**src/rtl/mux4_rr_arbiter.sv**
```systemverilog
// Round-robin arbiter that owns the select lines of a shared 4:1 data mux.
// One requester is granted at a time, each tenure is bounded by HOLD_MAX
// cycles, and the granted input is delivered on a registered output y.
module mux4_rr_arbiter #(
    parameter int unsigned DATA_W   = 8,
    parameter int unsigned HOLD_MAX = 16
) (
    input  logic              clk,
    input  logic              rst,
    input  logic [3:0]        req,
    input  logic [DATA_W-1:0] a,
    input  logic [DATA_W-1:0] b,
    input  logic [DATA_W-1:0] c,
    input  logic [DATA_W-1:0] d,
    output logic [3:0]        gnt,
    output logic              sel0,
    output logic              sel1,
    output logic [DATA_W-1:0] y,
    output logic              y_vld,
    output logic              busy,
    output logic              timeout
);

    localparam int unsigned    HW        = $clog2(HOLD_MAX);
    localparam logic [HW-1:0]  HOLD_LAST = HW'(HOLD_MAX - 1);

    typedef enum logic {
        IDLE,
        GRANT
    } state_t;

    state_t         state, state_nxt;
    logic [1:0]     owner, owner_nxt;
    logic [1:0]     ptr, ptr_nxt;
    logic [HW-1:0]  hold_cnt, hold_nxt;
    logic           timeout_nxt;

    // First asserted request found scanning upward from p, wrapping 3->0.
    function automatic logic [1:0] rr_pick(input logic [3:0] r, input logic [1:0] p);
        logic [1:0] idx;
        logic [1:0] res;
        logic       found;
        res   = p;
        found = 1'b0;
        for (int unsigned k = 0; k < 4; k++) begin
            idx = p + 2'(k);
            if (!found && r[idx]) begin
                res   = idx;
                found = 1'b1;
            end
        end
        return res;
    endfunction

    // Control state register; owner keeps the last index so sel0/sel1 hold in IDLE.
    always_ff @(posedge clk or posedge rst) begin
        if (rst) begin
            state    <= IDLE;
            owner    <= '0;
            ptr      <= '0;
            hold_cnt <= '0;
            timeout  <= 1'b0;
        end else begin
            state    <= state_nxt;
            owner    <= owner_nxt;
            ptr      <= ptr_nxt;
            hold_cnt <= hold_nxt;
            timeout  <= timeout_nxt;
        end
    end

    // Next-state logic: arbitration in IDLE, release or hold-limit cut in GRANT.
    always_comb begin
        state_nxt   = state;
        owner_nxt   = owner;
        ptr_nxt     = ptr;
        hold_nxt    = hold_cnt;
        timeout_nxt = 1'b0;
        unique case (state)
            IDLE: begin
                hold_nxt = '0;
                if (|req) begin
                    state_nxt = GRANT;
                    owner_nxt = rr_pick(req, ptr);
                end
            end
            GRANT: begin
                hold_nxt = (hold_cnt == HOLD_LAST) ? hold_cnt : hold_cnt + 1'b1;
                // A voluntary release wins over the hold limit, so no timeout then.
                if (!req[owner]) begin
                    state_nxt = IDLE;
                    ptr_nxt   = owner + 2'd1;
                end else if (hold_cnt == HOLD_LAST) begin
                    state_nxt   = IDLE;
                    ptr_nxt     = owner + 2'd1;
                    timeout_nxt = 1'b1;
                end
            end
            default: state_nxt = IDLE;
        endcase
    end

    // Outputs decoded purely from registered state.
    always_comb begin
        gnt = '0;
        if (state == GRANT) begin
            gnt[owner] = 1'b1;
        end
        sel0 = owner[1];
        sel1 = owner[0];
        busy = (state == GRANT);
    end

    // Registered mux output, one cycle behind the grant.
    always_ff @(posedge clk or posedge rst) begin
        if (rst) begin
            y     <= '0;
            y_vld <= 1'b0;
        end else if (state == GRANT) begin
            y_vld <= 1'b1;
            case (owner)
                2'd0:    y <= a;
                2'd1:    y <= b;
                2'd2:    y <= c;
                default: y <= d;
            endcase
        end else begin
            y     <= '0;
            y_vld <= 1'b0;
        end
    end

endmodule
```
**config.mk**
```make
export PLATFORM = ihp-sg13g2
export DESIGN_NAME = mux4_rr_arbiter
export DESIGN_NICKNAME = d
export VERILOG_FILES = /design/src/rtl/mux4_rr_arbiter.sv
export SDC_FILE = /design/constraint.sdc
export NUM_CORES = 1
export LEC_CHECK = 0
export BUFFER_PORTS_ARGS = -buffer_cell sg13g2_buf_2
export CORE_UTILIZATION = 43
export DETAILED_ROUTE_END_ITERATION = 7
export GPL_ROUTABILITY_DRIVEN = 1
export HOLD_SLACK_MARGIN = 0.06
export PLACE_DENSITY = 0.88
export SLEW_MARGIN = 20
export SYNTH_ARGS = -nofsm -noshare
export SYNTH_HDL_FRONTEND = slang
export SYNTH_SLANG_ARGS = --single-unit
export TNS_END_PERCENT = 30
```
**constraint.sdc**
```tcl
create_clock -name clk -period 0.9 [get_ports clk]
set_input_delay 0.09 -clock clk [delete_from_list [all_inputs] [get_ports clk]]
set_output_delay 0.09 -clock clk [all_outputs]
set_load 0.05 [all_outputs]
```
==> qor.yml, run 1 <==
drt:
  ant_nets: 0
  avgViaCountPerCell: 6.00
  initialDrtViolationCount: 98
  via_count: 1062
  drt-total-wl_um: 5100
  drc_errors: 0
  dr.max_layer_used: "Metal4"
  wl_per_cell_um: 28.8
  wl_metal3_um: 1570
  wl_metal4_um: 321
  first_pass_iters: 4
  wl_metal2_um: 3220
global_route:
  grt_max_degree: 9
  antenna_found_initial: 0
  overflow: 0
  grt_pass1_wl_um: 7860
  track_usage: 0.0707
  grt_pass1_vias: 1088
power_and_ir_drop:
  p_clk_frac: 0.074
  combPwrFrac: 0.528
  internal-power_uw: 2960
  peakVddDrop_v: 0.0108
  p_per_area_nw_per_um2: 1630
  seqPwrFrac: 0.398
  power.switching_uw: 1570
  p_sw_frac: 0.346
  power.leakage_uw: 0.114
logic_synthesis:
  synth_area_leader_cell: "dfrbpq_1"
  syn_nets: 142
  synth.top_cell.area_share: 0.479
  synth-seq-cells: 19
  synth_comb_area_leader: "multiplexers"
  synth_cells: 104
  synth-xor-area-share: 0.00747
  yosysWarnings: 1
  yosysSeqAreaShare: 0.479
  avgSynthCellArea_um2: 18.7
  syn_area_um2: 1940
  synth_compound_area_frac: 0.0915
  synthTopCellsByArea: "dfrbpq_1 (48%), mux4_1 (16%), and2_1 (5.6%)"
  synth_cell_types: 22
  synth-simple-area-share: 0.183
  synthMuxAreaShare: 0.194
run_status:
  status: "finished with violations"
  violations: "negative setup slack"
placed_design:
  dp.final_hpwl_um: 4130
  place_area_um2: 2520
  place.gp.congestion: 0.512
  io_buffers: 54
worst_setup_path:
  arrival_ns: 1.02
  required_ns: 0.99
  start_kind: "flop"
  cp_num_buf_inv: 0
  cpMaxStageDelayCell: "dfrbpq_2"
  path_delay_family: "simple AND/OR/NAND/NOR gates"
  critPathMaxStageDelay_ns: 0.21
  crit_type: "reg2reg"
  path_cells: "and2_2, nand3_1, o21ai_1, mux2_1"
  cp_max_fo: 3
  critPathCaptureType: "flop"
sta:
  min_period_ns: 0.925
  drv_fanout: 0
  clock_skew_ns: 0.0146
  hold_viol_final: 0
  period_share: 1.03
  slew_viol_final: 0
  slew_headroom: 0.925
  fin_ws_ns: -0.0247
  tightest_slew_ns: 0.189
  max_freq_ghz: 1.08
  rsz0062_at_grt: "true"
  setup-violations-final: 2
clock_network:
  worstSkewPairLatency_ns: 0.20
  cts_tree: "built"
  cts_made_buffers: 5
  htree_levels: 2
  clock_sinks: 19
  hold_buffers: 0
  clock_path_buffers: 2
  cts_root_buffer: "buf_2"
  cts.clk_slew.worst_paths_ns: 0.07
die:
  tap_cells: 0
  start_util: 0.453
  io_pins: 55
  core_um2: 4290
  std_cell_rows: 17
  die_h_um: 102
  dieArea_um2: 10500
  dieWidth_um: 102
finish:
  fin_nets: 214
  utilization: 0.646
  syn_to_final_growth_pct: 42.5
  final_area_um2: 2770
  antenna_cells: 0
  drive_gt1_frac: 0.458
run:
  cap_violations: 0
min_path:
  hold_path_class: "in2async"
==> worst paths after layout <==
check,cells after the start,start,slack (ns),to
setup / recovery,4,hold_cnt[0],-0.02,ptr[0]
hold / removal,2,rst,0.19,owner[1]
setup reg to reg,4,hold_cnt[0],-0.02,ptr[0]
hold reg to reg,2,hold_cnt[3],0.31,hold_cnt[3]
max in group asynchronous,3,rst,0.50,hold_cnt[3]
min in group clk,4,req[1],0.21,owner[0]
==> cells in the final DEF, fill, tap and decap left out <==
master    count
buf_2        56
dfrbpq_1     12
and2_1       11
buf_1        11
o21ai_1      10
mux4_1        8
buf_8         8
nor2_1        7
dfrbpq_2      7
inv_1         6
a21oi_1       5
nand3_1       4
mux2_1        4
nand2b_1      4
nand2_1       4
a22oi_1       3
buf_4         3
and2_2        2
nor3_2        2
or2_1         2
inv_2         1
nand3b_1      1
inv_8         1
nor2b_1       1
xor2_1        1
a21oi_2       1
and4_1        1
nor4_1        1
==> Yosys cell counts <==
cell	number
a21oi_1	6
nor3_1	2
nand3b_1	1
buf_1	3
nand2_1	4
nand2b_1	4
buf_2	3
inv_1	7
mux4_1	8
nand3_1	4
or2_1	2
o21ai_1	10
and2_1	12
nor2_1	7
and4_1	1
dfrbpq_1	19
xor2_1	1
a22oi_1	3
mux2_1	4
nor2b_1	1
nor4_1	1
and2_2	1
==> metal layers <==
metal	up-vias	track usage
Metal1	532	-
Metal2	489	0.218
Metal3	41	0.0791
Metal4	0	0.00703
Metal5	-	0
==> layout make-up <==
cell class / count / area (um2)
clock buffer: 7 / 59.9
inverter: 7 / 52.6
sequential: 19 / 943
multi-input combinational: 72 / 947
clock inverter: 1 / 5.44
fill: 231 / 1520
timing repair buffer: 71 / 760
==> flip-flops by register name (all words and copies together), names as in the netlist <==
name	cells
busy	1
hold_cnt	4
owner	2
ptr	2
timeout	1
y	8
y_vld	1
==> stage by stage <==
stage	total power (uW)	setup TNS (ns)	hold slack (ns)	cells	setup WS, ns
global route	4750	-0.356	0.178	177	-0.0625
floorplan	3350	-0.120	0.265	104	-0.0565
global placement	3750	0	0.277	167	0.0413
detailed placement	3840	-0.0488	0.288	167	-0.0268
finish	4530	-0.0460	0.185	177	-0.0247
CTS	4430	-0.0737	0.185	176	-0.0366
==> cells by family after synthesis <==
group	after synthesis
buf+inv	13
mux	12
simple gates	40
flops	19
compound gates	19
xor+xnor	1
==> repair_timing <==
action                                  4_1_cts  5_1_grt
resized for setup                            20       10
setup buffers                                 1        1
pin swaps                                     2        6
endpoints found under the setup margin       10       11
==> power by group through the flow <==
stage	clock [uW]	sequential (uW)	combinational (uW)
6_report	333	1800	2390
5_1_grt	387	1840	2530
3_3_place_gp	0	1790	1970
2_1_floorplan	0	2120	1230
4_1_cts	342	1790	2300
3_5_place_dp	0	1800	2040
(Power assumes the default switching activity.)
==> run 2: changes to the inputs <==
==> constraint.sdc (replaced) <==
create_clock -name clk -period 0.9 [get_ports clk]
set_input_delay 0.18 -clock clk [delete_from_list [all_inputs] [get_ports clk]]
set_output_delay 0.18 -clock clk [all_outputs]
set_load 0.05 [all_outputs]
==> run 2 against run 1 <==
- the flow still finishes with violations (negative setup slack)
- critical path depth up 2
- sequential cell count unchanged
- core utilization is 4.0 points higher
- clock-buffer cell count did not move
- critical endpoint unchanged
- largest cell class unchanged
==> qor.yml, run 2 (synthesis gave the netlist of run 1 again) <==
power_and_ir_drop:
  finalPower_uw: 4830
  power.leakage_uw: 0.113
  p_per_area_nw_per_um2: 1640
  peakVddDrop_v: 0.0138
run_status:
  violations: "negative setup slack"
  status: "finished with violations"
finish:
  top_register: "y"
  final_cell_mix: "buf_2 (55), dfrbpq_1 (14), buf_1 (13)"
  finalNonFillerCells: 181
  largest_reg_flops: 8
  drive_gt1_frac: 0.453
  fin_nets: 218
  syn_to_final_growth_pct: 51.3
  final_common_cell: "buf_2"
  final_area_um2: 2940
  top_regs: "y (8), hold_cnt (4)"
  antenna_cells: 0
sta:
  max_freq_ghz: 0.992
  fin_tns_setup_ns: -0.335
  tightest_slew_ns: 0.162
  hold_viol_final: 0
  setup-violations-final: 7
  slew_headroom: 0.936
  rsz0062_at_grt: "true"
  min_period_ns: 1.01
  drv_fanout: 0
  clock_skew_ns: 0.0140
  slew_viol_final: 0
  period_share: 1.12
  fin_ws_ns: -0.108
drt:
  initialDrtViolationCount: 134
  drt-total-wl_um: 5190
  ant_nets: 0
  wl_per_cell_um: 28.7
  first_pass_iters: 4
  avgViaCountPerCell: 6.14
  drc_errors: 0
  via_count: 1111
worst_setup_path:
  cp_max_fo: 3
  start_kind: "flop"
  arrival_ns: 1.08
  critPathCaptureType: "flop"
  required_ns: 0.97
  crit_type: "reg2reg"
placed_design:
  io_buffers: 54
  dp_slack_ns: -0.0172
  placed_cells: 166
  place.gp.congestion: 0.504
  place_area_um2: 2550
  dp.final_hpwl_um: 4070
die:
  std_cell_rows: 17
  tap_cells: 0
  dieWidth_um: 102
  dieArea_um2: 10500
  io_pins: 55
  die_h_um: 102
  core_um2: 4290
  start_util: 0.453
clock_network:
  cts.clk_slew.worst_paths_ns: 0.06
  htree_levels: 2
  hold_buffers: 0
  clock_sinks: 19
  cts_made_buffers: 5
  clock_path_buffers: 2
  cts_root_buffer: "buf_2"
  worstSkewPairLatency_ns: 0.20
  cts_tree: "built"
run:
  cap_violations: 0
global_route:
  grt_pass1_wl_um: 7570
  track_usage: 0.0683
  grt_pass1_vias: 1029
  overflow: 0
  grt_max_degree: 9
  antenna_found_initial: 0
min_path:
  hold_path_class: "in2reg"
run 2: cell count changes in the layout (fill, tap and decap cells not counted):
| cell | delta |
|---|---|
| dfrbpq_1 | +2 |
| buf_8 | +3 |
| nand2b_1 | -1 |
| buf_4 | -3 |
| nand2b_2 | +1 |
| dfrbpq_2 | -2 |
| buf_16 | +3 |
| buf_1 | +2 |
| buf_2 | -1 |
run 2: timing repair:
action	in CTS	in global routing
resized for setup	18	16
pin swaps	4	5
setup endpoints to repair	8	12
setup buffers	4	3
run 2: report_power, final:
part | internal, uW | switching, uW
registers | 1640 | 155
clock network | 139 | 187
logic | 1440 | 1270
run 2: layout make-up:
class	count	area (um2)
Fill cell	195	1350
Inverter	7	52.6
Clock inverter	1	5.44
Sequential cell	19	940
Timing Repair Buffer	75	929
Clock buffer	7	59.9
Multi-Input combinational cell	72	953
run 2: metrics by stage:
| step | hold WS (ns) | utilization |
|---|---|---|
| final | 0.294 | 0.686 |
| after CTS | 0.286 | 0.645 |
| after floorplan | 0.263 | - |
| after detailed placement | 0.299 | 0.596 |
| after global placement | 0.283 | 0.596 |
| after global routing | 0.292 | 0.686 |
run 2: routing by layer:
layer | vias to the layer above | part of all wire | global-route usage | wire length (um)
Metal1 | 541 | - | - | -
Metal2 | 503 | 0.62 | 0.218 | 3200
Metal4 | 0 | 0.077 | 0.00516 | 400
Metal5 | - | 0 | 0 | 0
Metal3 | 67 | 0.31 | 0.0719 | 1590
run 2: final timing paths:
kind                              from          end  slack (ns)  cells past startpoint
min reg2reg                hold_cnt[3]  hold_cnt[3]        0.31                      2
max reg2reg                   owner[0]       ptr[0]       -0.11                      6
max in group asynchronous          rst         y[6]        0.40                      3
min in group asynchronous          rst      timeout        0.31                      2
max                           owner[0]       ptr[0]       -0.11                      6
min                             req[1]     owner[0]        0.29                      4
run 2: worst max-delay path, cell delays in order, from the launching register on:
cell,delay (ns)
dfrbpq_2,0.23
buf_8,0.09
mux2_1,0.16
a22oi_1,0.11
o21ai_1,0.08
buf_2,0.10
mux2_1,0.13
==> run 3: changes to the inputs <==
Settings changed: CORE_ASPECT_RATIO set to 0.6, CORE_UTILIZATION 43 to 30, PLACE_DENSITY 0.88 to 0.67.
==> run 3 against run 2 <==
- the flow still finishes with violations (negative setup slack)
- first-iteration DRC count down 56%
- sequential power about the same
- die area up 29%
- critical endpoint unchanged
- highest routed layer unchanged
- global-route usage down 1.5 points
==> qor.yml, run 3 (synthesis gave the netlist of run 1 again) <==
worst_setup_path:
  start_kind: "flop"
  critPathCaptureType: "flop"
  crit_type: "reg2reg"
  arrival_ns: 1.02
  cp_max_fo: 7
  required_ns: 0.97
run:
  cap_violations: 0
placed_design:
  placed_cells: 167
  dp_slack_ns: -0.0433
  io_buffers: 54
  place.gp.congestion: 0.620
  dp.final_hpwl_um: 4120
global_route:
  overflow: 0
  grt_use_metal4: 0
  grt-busiest-layer: "Metal2"
  track_usage: 0.0531
  grt_max_degree: 9
  use_metal3: 0.0812
  grt_pass1_vias: 1107
  use_metal2: 0.140
  antenna_found_initial: 0
  grt_pass1_wl_um: 7680
drt:
  via_count: 1062
  ant_nets: 0
  drt-total-wl_um: 5050
  first_pass_iters: 4
  initialDrtViolationCount: 59
  wl_per_cell_um: 28.1
  drc_errors: 0
  avgViaCountPerCell: 5.90
power_and_ir_drop:
  p_sw_frac: 0.340
  combPwrFrac: 0.508
  p_per_area_nw_per_um2: 1650
  power.switching_uw: 1560
  power.leakage_uw: 0.235
  seqPwrFrac: 0.398
  peakVddDrop_v: 0.0191
  internal-power_uw: 3030
  p_clk_frac: 0.094
clock_network:
  cts_made_buffers: 5
  cts_root_buffer: "buf_4"
  clock_path_buffers: 2
  hold_buffers: 0
  cts_tree: "built"
  worstSkewPairLatency_ns: 0.19
  cts.clk_slew.worst_paths_ns: 0.04
  htree_levels: 2
  clock_sinks: 19
run_status:
  status: "finished with violations"
  violations: "negative setup slack"
finish:
  regArea_um2: 938
  drive_gt1_frac: 0.433
  final_cell_mix: "buf_2 (54), dfrbpq_1 (15), buf_1 (14)"
  largest_reg_flops: 8
  syn_to_final_growth_pct: 43.4
  top_regs: "y (8), hold_cnt (4)"
  final_common_cell: "buf_2"
  top_register: "y"
  fin_nets: 217
  finalNonFillerCells: 180
  multi_input_area_um2: 945
  antenna_cells: 0
  fillers: 383
die:
  dieArea_um2: 13500
  start_util: 0.311
  dieWidth_um: 139
  std_cell_rows: 16
  die_h_um: 97.3
  io_pins: 55
  tap_cells: 0
  core_um2: 6240
sta:
  setup-violations-final: 6
  hold_viol_final: 0
  drv_fanout: 0
  clock_skew_ns: 0.00770
  rsz0062_at_grt: "true"
  min_period_ns: 0.955
  fin_tns_setup_ns: -0.215
  slew_headroom: 0.926
  max_freq_ghz: 1.05
  fin_ws_ns: -0.0549
  slew_viol_final: 0
  period_share: 1.06
  tightest_slew_ns: 0.186
min_path:
  hold_path_class: "in2async"
## run 3: worst max-delay path, stage by stage (launching register included)
cell	delay [ns]
dfrbpq_2	0.26
mux2_1	0.20
a22oi_1	0.09
o21ai_1	0.11
mux2_1	0.17
## run 3: cell type report
type                       instances  area share
clock buffer                       7      0.0312
clock inverter                     1     0.00195
inverter                           7      0.0163
multi-input combinational         72       0.339
sequential                        19       0.337
timing repair buffer              74       0.275
## run 3: routing by layer
| metal | vias up | routed length, um |
|---|---|---|
| Metal4 | 0 | 281 |
| Metal5 | - | 0 |
| Metal2 | 464 | 2550 |
| Metal1 | 544 | - |
| Metal3 | 54 | 2220 |
## run 3: timing repair
action / 4_1_cts / 5_1_grt
gates resized for setup: 16 / 5
setup buffers: 4 / 1
pin swaps: 2 / 3
endpoints found under the setup margin: 7 / 11
## run 3: power by group through the flow
stage / Clock [uW] / Sequential, uW / Combinational, uW
2_1_floorplan: 0 / 2130 / 1340
3_3_place_gp: 0 / 1820 / 1980
3_5_place_dp: 0 / 1830 / 2030
4_1_cts: 446 / 1810 / 2290
5_1_grt: 487 / 1850 / 2500
6_report: 431 / 1820 / 2330
## run 3: worst paths after layout
path	from	endpoint	slack, ns	depth (start not counted)
min in group clk	req[1]	owner[0]	0.29	4
min	rst	timeout	0.26	2
max	owner[0]	ptr[0]	-0.05	4
min reg2reg	hold_cnt[3]	hold_cnt[3]	0.32	2
max reg2reg	owner[0]	ptr[0]	-0.05	4
max in group asynchronous	rst	ptr[0]	0.43	3
## run 3: metrics by stage
step	total power, uW	utilization	hold slack, ns	area, um2
2_1_floorplan	3470	-	0.263	2050
3_3_place_gp	3800	0.406	0.288	2530
3_5_place_dp	3860	0.406	0.304	2530
4_1_cts	4540	0.442	0.270	2760
5_1_grt	4830	0.447	0.262	2790
6_report	4590	0.447	0.264	2790
